--- config.mk ---
export PLATFORM = ihp-sg13g2
export DESIGN_NAME = bcd_diff_display_driver_flat
export DESIGN_NICKNAME = d
export VERILOG_FILES = /design/src/rtl/bcd_diff_display_driver_if.sv /design/src/rtl/bcd_diff_display_driver.sv /design/src/flat_wrapper.sv
export SDC_FILE = /design/constraint.sdc
export NUM_CORES = 1
export LEC_CHECK = 0
export ABC_AREA = 1
export BUFFER_PORTS_ARGS = -buffer_cell sg13g2_buf_2
export CORE_UTILIZATION = 45
export CTS_CLUSTER_DIAMETER = 30
export DETAILED_ROUTE_END_ITERATION = 7
export GPL_ROUTABILITY_DRIVEN = 0
export PLACE_DENSITY = 0.71
export SYNTH_ARGS = -nofsm -noshare
export SYNTH_HDL_FRONTEND = slang
export SYNTH_SLANG_ARGS = --single-unit
export TNS_END_PERCENT = 5
--- constraint.sdc ---
create_clock -name clk -period 1.4 [get_ports clk]
set_input_delay 0.35 -clock clk [delete_from_list [all_inputs] [get_ports clk]]
set_output_delay 0.35 -clock clk [all_outputs]
set_load 0.01 [all_outputs]
--- src/rtl/bcd_diff_display_driver_if.sv ---
// ---------------------------------------------------------------------------
// bcd_diff_display_driver_if
// Bundles the result-capture inputs and the display outputs of the BCD
// difference display driver.
//   load      : one-cycle capture strobe
//   diff_bcd  : two-digit BCD difference, [7:4] tens, [3:0] units
//   eac       : end-around carry, 1 = non-negative, 0 = negative
//   blank_lz  : 1 = blank the tens digit when it is zero (live, not captured)
//   seg       : segments {g,f,e,d,c,b,a}
//   an        : digit enables, [0] units, [1] tens, [2] sign
//   valid     : a result has been captured since reset
//   digit_err : captured value holds a nibble above 9
// master = producer of the result / viewer of the display, slave = driver.
// ---------------------------------------------------------------------------
interface bcd_diff_display_driver_if;
    logic       load;
    logic [7:0] diff_bcd;
    logic       eac;
    logic       blank_lz;
    logic [6:0] seg;
    logic [2:0] an;
    logic       valid;
    logic       digit_err;

    modport master (
        output load, diff_bcd, eac, blank_lz,
        input  seg, an, valid, digit_err
    );

    modport slave (
        input  load, diff_bcd, eac, blank_lz,
        output seg, an, valid, digit_err
    );
endinterface

--- src/rtl/bcd_diff_display_driver.sv ---
// ---------------------------------------------------------------------------
// bcd_diff_display_driver
// Captures a two-digit BCD difference plus its sign and scans it onto a
// 3-digit multiplexed seven-segment display (sign, tens, units).
// Each digit slot lasts REFRESH_DIV cycles; the first GUARD cycles of every
// slot keep all anodes off so the previous digit cannot ghost into the next.
// Ports:
//   clk  : system clock
//   rst  : asynchronous active-high reset
//   bus  : bcd_diff_display_driver_if.slave (capture inputs, display outputs)
// seg/an are registered, one cycle behind the scan/captured state, and are
// inverted when ACTIVE_LOW = 1 (common-anode board).
// ---------------------------------------------------------------------------
module bcd_diff_display_driver #(
    parameter int unsigned REFRESH_DIV = 50000,
    parameter int unsigned GUARD       = 16,
    parameter bit          ACTIVE_LOW  = 1'b1
) (
    input logic                       clk,
    input logic                       rst,
    bcd_diff_display_driver_if.slave  bus
);

    localparam int unsigned CNT_W = $clog2(REFRESH_DIV);
    localparam logic [CNT_W-1:0] DIV_LAST  = CNT_W'(REFRESH_DIV - 1);
    localparam logic [CNT_W-1:0] GUARD_CNT = CNT_W'(GUARD);

    // XOR masks that turn a logical pattern into the board's drive level;
    // they are also the "everything off" levels.
    localparam logic [6:0] SEG_OFF = ACTIVE_LOW ? 7'b111_1111 : 7'b000_0000;
    localparam logic [2:0] AN_OFF  = ACTIVE_LOW ? 3'b111 : 3'b000;

    localparam logic [6:0] SEG_MINUS = 7'b100_0000;
    localparam logic [6:0] SEG_E     = 7'b111_1001;

    logic [CNT_W-1:0] div_cnt_r;
    logic [1:0]       slot_r;
    logic [7:0]       val_r;
    logic             neg_r;
    logic             valid_r;
    logic             digit_err_r;
    logic [6:0]       seg_r;
    logic [2:0]       an_r;

    logic             wrap_s;
    logic [6:0]       seg_logic_s;
    logic [2:0]       an_logic_s;

    // BCD nibble to segment code {g..a}; non-decimal nibbles show 'E'.
    function automatic logic [6:0] seg_decode(input logic [3:0] nib);
        logic [6:0] code;
        case (nib)
            4'd0:    code = 7'b011_1111;
            4'd1:    code = 7'b000_0110;
            4'd2:    code = 7'b101_1011;
            4'd3:    code = 7'b100_1111;
            4'd4:    code = 7'b110_0110;
            4'd5:    code = 7'b110_1101;
            4'd6:    code = 7'b111_1101;
            4'd7:    code = 7'b000_0111;
            4'd8:    code = 7'b111_1111;
            4'd9:    code = 7'b110_1111;
            default: code = SEG_E;
        endcase
        return code;
    endfunction

    // A BCD nibble is out of range when it exceeds 9.
    function automatic logic nibble_bad(input logic [3:0] nib);
        return (nib > 4'd9);
    endfunction

    assign wrap_s = (div_cnt_r == DIV_LAST);

    // Refresh divider and digit-slot sequencer (0 -> 1 -> 2 -> 0).
    always_ff @(posedge clk or posedge rst) begin
        if (rst) begin
            div_cnt_r <= '0;
            slot_r    <= 2'd0;
        end else if (wrap_s) begin
            div_cnt_r <= '0;
            case (slot_r)
                2'd0:    slot_r <= 2'd1;
                2'd1:    slot_r <= 2'd2;
                default: slot_r <= 2'd0;
            endcase
        end else begin
            div_cnt_r <= div_cnt_r + CNT_W'(1);
        end
    end

    // Result capture; independent of the scan so a load never restarts it.
    always_ff @(posedge clk or posedge rst) begin
        if (rst) begin
            val_r       <= 8'h00;
            neg_r       <= 1'b0;
            valid_r     <= 1'b0;
            digit_err_r <= 1'b0;
        end else if (bus.load) begin
            val_r       <= bus.diff_bcd;
            neg_r       <= ~bus.eac;
            valid_r     <= 1'b1;
            digit_err_r <= nibble_bad(bus.diff_bcd[7:4]) | nibble_bad(bus.diff_bcd[3:0]);
        end
    end

    // Logical anode/segment pattern for the current slot, dark during guard.
    always_comb begin
        seg_logic_s = 7'b000_0000;
        an_logic_s  = 3'b000;
        if (valid_r && (div_cnt_r >= GUARD_CNT)) begin
            case (slot_r)
                2'd0: begin
                    an_logic_s  = 3'b001;
                    seg_logic_s = seg_decode(val_r[3:0]);
                end
                2'd1: begin
                    an_logic_s = 3'b010;
                    if ((val_r[7:4] == 4'd0) && bus.blank_lz) begin
                        seg_logic_s = 7'b000_0000;
                    end else begin
                        seg_logic_s = seg_decode(val_r[7:4]);
                    end
                end
                2'd2: begin
                    an_logic_s = 3'b100;
                    if (neg_r) begin
                        seg_logic_s = SEG_MINUS;
                    end else begin
                        seg_logic_s = 7'b000_0000;
                    end
                end
                default: begin
                    an_logic_s  = 3'b000;
                    seg_logic_s = 7'b000_0000;
                end
            endcase
        end else begin
            seg_logic_s = 7'b000_0000;
            an_logic_s  = 3'b000;
        end
    end

    // Output registers with board polarity applied.
    always_ff @(posedge clk or posedge rst) begin
        if (rst) begin
            seg_r <= SEG_OFF;
            an_r  <= AN_OFF;
        end else begin
            seg_r <= seg_logic_s ^ SEG_OFF;
            an_r  <= an_logic_s ^ AN_OFF;
        end
    end

    assign bus.seg       = seg_r;
    assign bus.an        = an_r;
    assign bus.valid     = valid_r;
    assign bus.digit_err = digit_err_r;

endmodule
--- src/flat_wrapper.sv ---
// flat-port wrapper written by rule: the top's interface ports become plain ports
module bcd_diff_display_driver_flat 
#(
    parameter int unsigned REFRESH_DIV = 50000,
    parameter int unsigned GUARD       = 16,
    parameter bit          ACTIVE_LOW  = 1'b1
)
  (clk, rst, bus_load, bus_diff_bcd, bus_eac, bus_blank_lz, bus_seg, bus_an, bus_valid, bus_digit_err);
  bcd_diff_display_driver_if bus_i ();
  input logic clk;
  input logic rst;
  input wire logic [$bits(bus_i.load)-1:0] bus_load;
  input wire logic [$bits(bus_i.diff_bcd)-1:0] bus_diff_bcd;
  input wire logic [$bits(bus_i.eac)-1:0] bus_eac;
  input wire logic [$bits(bus_i.blank_lz)-1:0] bus_blank_lz;
  output wire logic [$bits(bus_i.seg)-1:0] bus_seg;
  output wire logic [$bits(bus_i.an)-1:0] bus_an;
  output wire logic [$bits(bus_i.valid)-1:0] bus_valid;
  output wire logic [$bits(bus_i.digit_err)-1:0] bus_digit_err;
  assign bus_i.load = bus_load;
  assign bus_i.diff_bcd = bus_diff_bcd;
  assign bus_i.eac = bus_eac;
  assign bus_i.blank_lz = bus_blank_lz;
  assign bus_seg = bus_i.seg;
  assign bus_an = bus_i.an;
  assign bus_valid = bus_i.valid;
  assign bus_digit_err = bus_i.digit_err;
  bcd_diff_display_driver #(.REFRESH_DIV(REFRESH_DIV), .GUARD(GUARD), .ACTIVE_LOW(ACTIVE_LOW)) u_core (.clk(clk), .rst(rst), .bus(bus_i));
endmodule
# Word-level counts from Yosys, hierarchy flattened
# Memories as Yosys holds them, arrays and structs flattened.
# Cells that the tools add are included.
# classes
add_sub_neg	1
order_cmp	3
eq_ne	3
mux	8
n_bitwise	4
n_reduce_logical	4
# op_table
cell	n
2-to-1 mux 7 bit	3
case mux 7 bit (3 select lines)	1
adder 16 x 1 -> 16 bit, second input constant	1
equality test 16 bit, second input constant	1
greater-or-equal comparator 16 x 5 -> 1 bit, second input constant	1
2-to-1 mux 16 bit	1
case mux 3 bit (3 select lines)	1
greater-than comparator 4 bit, second input constant	2
NOT 7 bit	1
zero test 4 bit	1
case mux 2 bit (2 select lines)	1
2-to-1 mux 3 bit	1
NOT 3 bit	1
equality test 2 x 1 -> 1 bit, second input constant	1
equality test 2 bit, second input constant	1
logical AND 1 bit	2
zero test 2 bit	1
NOT 1 bit	1
bitwise OR 1 bit	1
# word_totals
register_bits	39
mem_bits_ro	224
inputBits	13
elab_cells	33
memories	2
# mem_list
memory	words	width	read_ports	rd_clocked_by_memory_dff	wr	line	source
(name not given)	16	7	1	0	0	bcd_diff_display_driver.sv:52	case (nib)
(name not given)	16	7	1	0	0	bcd_diff_display_driver.sv:52	

# Logic depth before layout (Yosys ltp)
# Gate-level depths: netlist (run 1).
# logic_depth
ltp_word	6
depth_mapped	9

# Worst setup path after synthesis (run 1)
# Ideal clock, no wire load.
# synth_timing
path_type	register -> register
startpoint	register u_core.div_cnt_r[0]
endpoint	register u_core.div_cnt_r[15]
arrival_ns	1.149
required_time_ns	1.281
setup_slack_ns	0.132
path_stages_with_launch	9
path_buffers	0
period_less_slack_ns	1.268
path_cell_list	dfrbpq_1 > nand2_2 > nor3_2 > nand3_1 > nor3_2 > nand3_1 > nor4_1 > nand3b_1 > nand2_1
# synth_via
elab_chain_len	2
elab_cells_between_ends	3
# synth_rtl
item	line	source
start: declaration	bcd_diff_display_driver.sv:36	logic [CNT_W-1:0] div_cnt_r;
start signal: assignment	bcd_diff_display_driver.sv:88	div_cnt_r <= div_cnt_r + CNT_W'(1);
adder 16 x 1 -> 16 bit or equality test 16 bit (tied branches)	bcd_diff_display_driver.sv:88, bcd_diff_display_driver.sv:73	
2-to-1 mux 16 bit *	bcd_diff_display_driver.sv:80	end else if (wrap_s) begin
# Every way passes the cells marked *; elsewhere a longest branch is shown, timed or not.
# A chain may end at the register's enable or synchronous reset.

# Worst setup path after layout (run 1)
# layout_timing
startpoint	register u_core.div_cnt_r[1]
endpoint	register u_core.div_cnt_r[15]
# Same word-level chain as after synthesis.

==> results of run 1 <==
final cells by class:
cell class              instances  area, µm²  share of cell area (%)
clock inverters                 1      5.443                  0.1452
inverters                      37      201.4                   5.373
flip-flops and latches         39       1914                   51.06
multi-input cells             126       1152                   30.74
clock buffers                   9      130.6                   3.485
repair buffers                 39      344.7                   9.197
final timing paths:
kind | slack, ps | to | cells after the start
min in group asynchronous | 470 | u_core.bus.digit_err$_DFFE_PP0P_ | 2
hold / removal | 260 | u_core.div_cnt_r[0]$_DFF_PP0_ | 1
setup / recovery | 130 | u_core.div_cnt_r[15]$_DFF_PP0_ | 9
max in group asynchronous | 650 | u_core.val_r[5]$_DFFE_PP0P_ | 3
setup reg to reg | 130 | u_core.div_cnt_r[15]$_DFF_PP0_ | 9
hold reg to reg | 260 | u_core.div_cnt_r[0]$_DFF_PP0_ | 1
critical path, stage by stage, from the launching register on:
cell and delay, ps:
dfrbpq_1 200, nand2_2 70, nor3_2 80, nand3_1 120, nor3_2 150, nand3_1 170
nor3_2 140, nand3_1 130, nand3_1 60, nand2_1 50
registers in the layout, indices dropped and copies added (netlist names):
signal,flops
u_core.bus.seg,7
u_core.bus.digit_err,1
u_core.bus.valid,1
u_core.val_r,8
u_core.div_cnt_r,16
u_core.bus.an,3
u_core.neg_r,1
u_core.slot_r,2
placed cells by master, fill, tap and decap left out, types with 5 or more instances in the layout:
master | netlist | final
inv_1 | 37 | 38
dfrbpq_1 | 39 | 37
o21ai_1 | 29 | 29
buf_2 | 1 | 25
nand2_1 | 24 | 24
nor2_1 | 16 | 16
a21oi_1 | 13 | 13
buf_1 | 2 | 13
nand3_1 | 9 | 9
buf_4 | 0 | 9
nor2b_1 | 7 | 7
nor3_1 | 5 | 5
xnor2_1 | 5 | 5
where the power goes:
part	switching, mW	internal [mW]	total, mW
combinational	0.0875	0.0616	0.149
sequential	0.0147	1.53	1.55
clock	0.225	0.237	0.463
routing by layer:
layer	GRT usage, %	vias to the layer above	wire (µm)
Metal4	0	2	70
Metal2	11.12	584	2245
Metal5	0	-	12
Metal3	8.273	14	2293
Metal1	-	788	-
per-stage QoR:
step | cell area [µm²] | setup slack (ps)
after floorplan | 3288 | 131.7
after global placement | 3573 | 176.5
after detailed placement | 3573 | 117.7
after CTS | 3709 | 102.7
after global routing | 3749 | -14.79
final | 3749 | 131.8
cell usage after synthesis (all sizes together):
cell type / instances
a21o: 3
a21oi: 13
and2: 2
and3: 1
buf: 3
dfrbpq: 39
inv: 37
nand2: 25
nand2b: 1
nand3: 9
nand3b: 1
nand4: 1
nor2: 16
nor2b: 7
nor3: 8
nor4: 3
o21ai: 29
or2: 1
xnor2: 5
xor2: 1
timing repair:
item	4_1_cts	5_1_grt
gates resized for setup	0	2
setup endpoints to repair	0	2
setup buffers	0	5
kinds of logic (layout without fill, tap and decap cells):
| family | count (synthesis) | in the layout | share of synthesized area, % |
|---|---|---|---|
| buffers and inverters | 40 | 86 | 6.843 |
| DFF | 39 | 39 | 58.11 |
| AOI/OAI and AO/OA | 45 | 45 | 12.75 |
| xor gates and xnor gates | 6 | 6 | 2.649 |
| and+or+nand+nor | 75 | 75 | 19.65 |
==> results.yml, run 1 <==
outcome:
  status: "completed"
synth:
  synth.distinct_cells: 23
  yosysTopAreaCell: "dfrbpq_1"
  synth_area_leaders: "dfrbpq_1 (58%), o21ai_1 (8.0%), inv_1 (6.1%), nand2_1 (5.3%), a21oi_1 (3.6%)"
  syn_avg_cell_area_um2: 16.04
  ys_warn_count: 1
  syn-cell-area_um2: 3288
  seq_area_frac_synth_pct: 58.11
  syn_inst: 205
  synth.top_cell.area_share_pct: 58.11
  synthesis.nets: 218
  synth-seq-cells: 39
die:
  num_io_pins: 25
  num_rows: 22
  tap-cell-count: 0
  die_w_um: 120.5
  design.die.area_um2: 14510
  start_util_pct: 46.53
  die_height_um: 120.5
  core_area_um2: 7065
cts:
  cts_made_buffers: 9
  ctsHtreeMaxLevel: 3
  cts_num_sinks: 39
  path_clk_slew_ps: 40
  cts_buffer_depth: 2
  holdBufCountCts: 0
  cts_root_buf: "buf_4"
  clock_latency_ps: 220
  cts_tree: "done"
finish:
  drive_gt1_share_pct: 16.33
  diodes: 0
  final_cells: 251
  fin_nets: 265
  utilization_pct: 53.06
  fillCellCount: 433
  syn_to_final_growth_pct: 14.02
route:
  vias_per_cell: 5.530
  routedWlPerCell_um: 18.41
  routed_wl_um: 4622
  drcViolationCount: 0
  dr.pass1.iters: 4
  drtAntennaViolNets: 0
  via_count: 1388
  drtIter0Drc: 62
sta:
  slew_headroom_pct: 89.17
  tns_ps: 0
  setup_viol: 0
  period_share_pct: 90.59
  min_period_ps: 1268
  timing.hold.ws_ps: 264.6
  hold_violations: 0
  tightest_slew_ps: 271.5
  clock.fmax_mhz: 788.5
  drv_fanout: 0
  final_max_slew_viol_count: 0
  fin_skew_ps: 2.913
worst_setup_path:
  arrival_ps: 1370
  crit_path_start: "u_core.div_cnt_r[1]$_DFF_PP0_"
  path_max_fanout: 3
  endpoint_kind: "flop"
  worst_ep_required_time_ps: 1510
  r2r-start: "u_core.div_cnt_r[1]$_DFF_PP0_"
  cp-start-kind: "flop"
  criticalPathCategory: "flop to flop"
global_route:
  track_usage_pct: 4.772
  grt_pass1_vias: 1438
  grt_antenna_before_repair: 0
  grt_pass1_wl_um: 7596
  grt-ovfl-total: 0
  grt_max_degree: 9
min_path:
  min_from: "u_core.div_cnt_r[0]$_DFF_PP0_"
  min_path_type: "flop to flop"
flow_run:
  maxCapViolations: 0
placement:
  portBuffers: 24
  hpwl_um: 3647
  dp.cells: 236
pwr:
  p_leak_nw: 218.8
  p_total_mw: 2.157
  cellPowerDensity_nw_per_um2: 575.5
  ir_worst_vdd_uv: 4073
(Power assumes the default switching activity.)
==> inputs of run 2 (changes only) <==
Settings changed: BUFFER_PORTS_ARGS -buffer_cell sg13g2_buf_2 to not set, DONT_BUFFER_PORTS set to 1, PLACE_DENSITY 0.71 to 0.67.
==> results.yml, run 2 (synthesis gave the netlist of run 1 again) <==
global_route:
  grt-ovfl-total: 0
  grt_pass1_vias: 1383
  grt_pass1_wl_um: 7459
  grt_max_degree: 20
  grt_antenna_before_repair: 0
  track_usage_pct: 4.737
cts:
  cts_buffer_depth: 2
  clock_latency_ps: 220
  holdBufCountCts: 0
  path_clk_slew_ps: 40
  cts_num_sinks: 39
  cts_made_buffers: 9
  ctsHtreeMaxLevel: 3
  cts_tree: "done"
  cts_root_buf: "buf_4"
outcome:
  status: "completed"
sta:
  setup_viol: 0
  tns_ps: 0
  drv_fanout: 0
  slew_headroom_pct: 91.33
  hold_violations: 0
  rsz0062_at_grt: "yes"
  period_share_pct: 97.23
  final_max_slew_viol_count: 0
  min_period_ps: 1361
  clock.fmax_mhz: 734.7
  tightest_slew_ps: 217.5
  fin_skew_ps: 4.094
route:
  routed_wl_um: 4773
  routedWlPerCell_um: 20.75
  vias_per_cell: 5.783
  route.metal4.wl_um: 70
  via_count: 1330
  drtIter0Drc: 39
  dr.pass1.iters: 4
  wl_metal3_um: 2313
  drcViolationCount: 0
  drtAntennaViolNets: 0
  wl_metal2_um: 2390
worst_setup_path:
  cp_top_family: "simple AND/OR/NAND/NOR gates"
  regToRegSetupSlack_ps: 40
  critPathBufInv: 1
  arrival_ps: 1470
  worst_ep_required_time_ps: 1510
  crit_path_start: "u_core.div_cnt_r[1]$_DFF_PP0_"
  r2r-start: "u_core.div_cnt_r[1]$_DFF_PP0_"
  crit_chain: "nand2_2, nor3_2, nand3_1, nor3_2, nand3_1, buf_1, nor4_2, nand3b_1, nand2_1"
  path_max_fanout: 4
  crit_slowest_cell: "dfrbpq_2"
  r2r_end: "u_core.div_cnt_r[15]$_DFF_PP0_"
  criticalPathCategory: "flop to flop"
  cp-start-kind: "flop"
  cp.depth: 9
  endpoint_kind: "flop"
  reg2reg_depth: 9
  crit_end: "u_core.div_cnt_r[15]$_DFF_PP0_"
  max_stage_delay_ps: 200
finish:
  final_cells: 230
  syn_to_final_growth_pct: 8.388
  mostFrequentLayoutCell: "inv_1"
  largest_reg_flops: 16
  fin_nets: 244
  layout_common_cells: "inv_1 (38), dfrbpq_1 (37), o21ai_1 (29)"
  diodes: 0
  largest-register: "u_core.div_cnt_r"
  drive_gt1_share_pct: 7.826
placement:
  portBuffers: 0
  hpwl_um: 3652
  dp.cells: 210
die:
  num_rows: 22
  num_io_pins: 25
  design.die.area_um2: 14510
  tap-cell-count: 0
  die_w_um: 120.5
  start_util_pct: 46.53
  core_area_um2: 7065
  die_height_um: 120.5
flow_run:
  maxCapViolations: 0
pwr:
  p_leak_nw: 232.6
  cellPowerDensity_nw_per_um2: 596.5
  p_total_mw: 2.126
  ir_worst_vdd_uv: 4875
min_path:
  min_path_type: "input pin to flop"
  hold_depth: 1
## run 2: cell count changes in the layout (fill, tap and decap cells not counted), sizes merged
cell and delta:
buf -21
## run 2: stage by stage
step	utilization [%]	hold WS (ps)	worst slack [ps]	cell area, µm²
finish	50.44	200.3	38.81	3563
global route	50.44	180.9	-84.35	3563
CTS	49.20	191.7	23.18	3476
detailed placement	47.28	279.0	17.92	3340
global placement	47.28	268.1	154.8	3340
floorplan	-	257.8	131.7	3288
## run 2: cell type report
cell class | count | area (µm²)
fillers | 410 | 3502
multi-input cells | 126 | 1163
flip-flops and latches | 39 | 1914
clock buffers | 9 | 130.6
inverters | 37 | 201.4
clock inverters | 1 | 5.443
repair buffers | 18 | 148.8
## run 2: power breakdown
| group | switching, mW | internal, mW |
|---|---|---|
| registers | 0.0157 | 1.53 |
| clock network | 0.226 | 0.237 |
| logic | 0.0768 | 0.0384 |
## run 2: repair_timing
item                                   CTS  global route
setup buffers                            0            10
setup endpoints to repair                0             3
endpoints found under the hold margin    0             0
resized for setup                        0             3
## run 2: worst min-delay path by stage
stage | startpoint | slack (ps) | end
floorplan | u_core.div_cnt_r[0]$_DFF_PP0_ | 260 | u_core.div_cnt_r[0]$_DFF_PP0_
global placement | u_core.div_cnt_r[0]$_DFF_PP0_ | 270 | u_core.div_cnt_r[0]$_DFF_PP0_
detailed placement | u_core.div_cnt_r[2]$_DFF_PP0_ | 280 | u_core.div_cnt_r[2]$_DFF_PP0_
CTS | bus_eac | 190 | u_core.neg_r$_DFFE_PP0P_
global route | bus_eac | 180 | u_core.neg_r$_DFFE_PP0P_
finish | bus_load | 200 | u_core.neg_r$_DFFE_PP0P_
## run 2: routing by layer
layer | part of all wire (%) | global-route usage [%] | vias up
Metal1 | - | - | 743
Metal2 | 50 | 11.02 | 571
Metal3 | 48 | 8.222 | 16
Metal4 | 1.5 | 0 | 0
Metal5 | 0 | 0 | -
==> inputs of run 3 (changes only) <==
Settings changed: CORE_ASPECT_RATIO set to 1.75, SETUP_SLACK_MARGIN set to 0.3.
==> results.yml, run 3 (synthesis gave the netlist of run 1 again) <==
outcome:
  status: "completed"
global_route:
  grt_pass1_vias: 1348
  grt_antenna_before_repair: 0
  grt-ovfl-total: 0
  grt_max_degree: 20
  grt_pass1_wl_um: 7992
  track_usage_pct: 5.127
sta:
  timing.hold.ws_ps: 198.9
  tightest_slew_ps: 203.5
  setup_viol: 0
  drv_fanout: 0
  clock.fmax_mhz: 816.8
  tns_ps: 0
  hold_violations: 0
  min_period_ps: 1224
  rsz0062_at_grt: "yes"
  final_max_slew_viol_count: 0
  period_share_pct: 87.44
  slew_headroom_pct: 91.89
  fin_skew_ps: 8.540
die:
  start_util_pct: 46.63
  tap-cell-count: 0
  core_area_um2: 7051
  num_io_pins: 25
  design.die.area_um2: 14750
  die_height_um: 148.1
  die_w_um: 99.62
  num_rows: 29
cts:
  cts_made_buffers: 9
  cts_tree: "done"
  holdBufCountCts: 0
  cts_buffer_depth: 2
  ctsHtreeMaxLevel: 3
  clock_latency_ps: 230
  cts_root_buf: "buf_4"
  cts_num_sinks: 39
  path_clk_slew_ps: 40
pwr:
  cellPowerDensity_nw_per_um2: 604.4
  p_leak_nw: 226.4
  ir_worst_vdd_uv: 3607
finish:
  largest-register: "u_core.div_cnt_r"
  final_cells: 239
  largest_reg_flops: 16
  drive_gt1_share_pct: 7.113
  mostFrequentLayoutCell: "inv_1"
  fin_nets: 247
  final_cell_area_um2: 3612
  syn_to_final_growth_pct: 9.879
  layout_common_cells: "inv_1 (38), dfrbpq_1 (37), o21ai_1 (29)"
  utilization_pct: 51.24
  diodes: 0
  fillCellCount: 425
placement:
  dp.cells: 213
  hpwl_um: 3671
  portBuffers: 0
  place_area_um2: 3348
route:
  drtAntennaViolNets: 0
  dr.pass1.iters: 4
  drtIter0Drc: 102
  routed_wl_um: 4702
  vias_per_cell: 5.611
  via_count: 1341
  drcViolationCount: 0
  routedWlPerCell_um: 19.67
flow_run:
  maxCapViolations: 0
worst_setup_path:
  criticalPathCategory: "flop to flop"
  worst_ep_required_time_ps: 1520
  arrival_ps: 1340
  cp-start-kind: "flop"
  endpoint_kind: "flop"
  path_max_fanout: 3
min_path:
  min_path_type: "input pin to flop"
==> run 3: cell types whose count changed in the layout (fill, tap and decap cells not counted), sizes merged <==
cell | before | now
buf | 27 | 36
==> run 3: report_power, final <==
group	switching, mW	total [mW]	internal (mW)
combinational	0.0731	0.110	0.0374
sequential	0.0157	1.55	1.53
clock	0.241	0.527	0.285
total	0.330	2.18	1.85
==> run 3: metrics by stage <==
step | setup slack (ps) | power (mW)
2_1_floorplan | 146.4 | 1.649
4_1_cts | 151.3 | 2.198
5_1_grt | 28.17 | 2.268
3_3_place_gp | 173.9 | 1.673
6_report | 175.8 | 2.183
3_5_place_dp | 118.4 | 1.675
==> run 3: cell type report <==
cell class                 count  area, µm²  share of cell area [%]
clock buffer                  15      174.2                   4.822
clock inverter                 1      5.443                  0.1507
inverter                      37      201.4                   5.575
multi-input combinational    126       1163                   32.19
sequential                    39       1914                   52.99
timing repair buffer          21      154.2                   4.269
==> run 3: worst paths after layout <==
kind / startpoint / endpoint / slack (ps) / depth (start not counted)
min in group asynchronous: rst / u_core.bus.an[2]$_DFF_PP1_ / 370 / 1
setup / recovery: u_core.div_cnt_r[2]$_DFF_PP0_ / u_core.div_cnt_r[15]$_DFF_PP0_ / 180 / 9
hold / removal: bus_load / u_core.neg_r$_DFFE_PP0P_ / 200 / 1
max in group asynchronous: rst / u_core.div_cnt_r[5]$_DFF_PP0_ / 670 / 3
hold reg to reg: u_core.div_cnt_r[1]$_DFF_PP0_ / u_core.div_cnt_r[1]$_DFF_PP0_ / 280 / 1
setup reg to reg: u_core.div_cnt_r[2]$_DFF_PP0_ / u_core.div_cnt_r[15]$_DFF_PP0_ / 180 / 9
==> run 3: critical path, stage by stage (launching register included) <==
cell	delay, ps
dfrbpq_1	180
inv_1	50
nor3_2	100
nand3_1	130
nor3_2	110
nand3_1	170
nor3_2	140
nand3_1	120
nand3_1	60
nand2_1	40
==> run 3: repair_timing <==
| action | in CTS | in global routing |
|---|---|---|
| resized for setup | 1 | 1 |
| pin swaps | 5 | 5 |
| endpoints found under the hold margin | 0 | 0 |
| setup buffers | 8 | 2 |
| endpoints found under the setup margin | 7 | 14 |
==> run 3: routing by layer <==
metal   wire length, µm  up-vias  GRT usage, %
Metal3             1779       24         6.544
Metal4              117        0             0
Metal5                0        -             0
Metal1                -      759             -
Metal2             2805      558         14.81
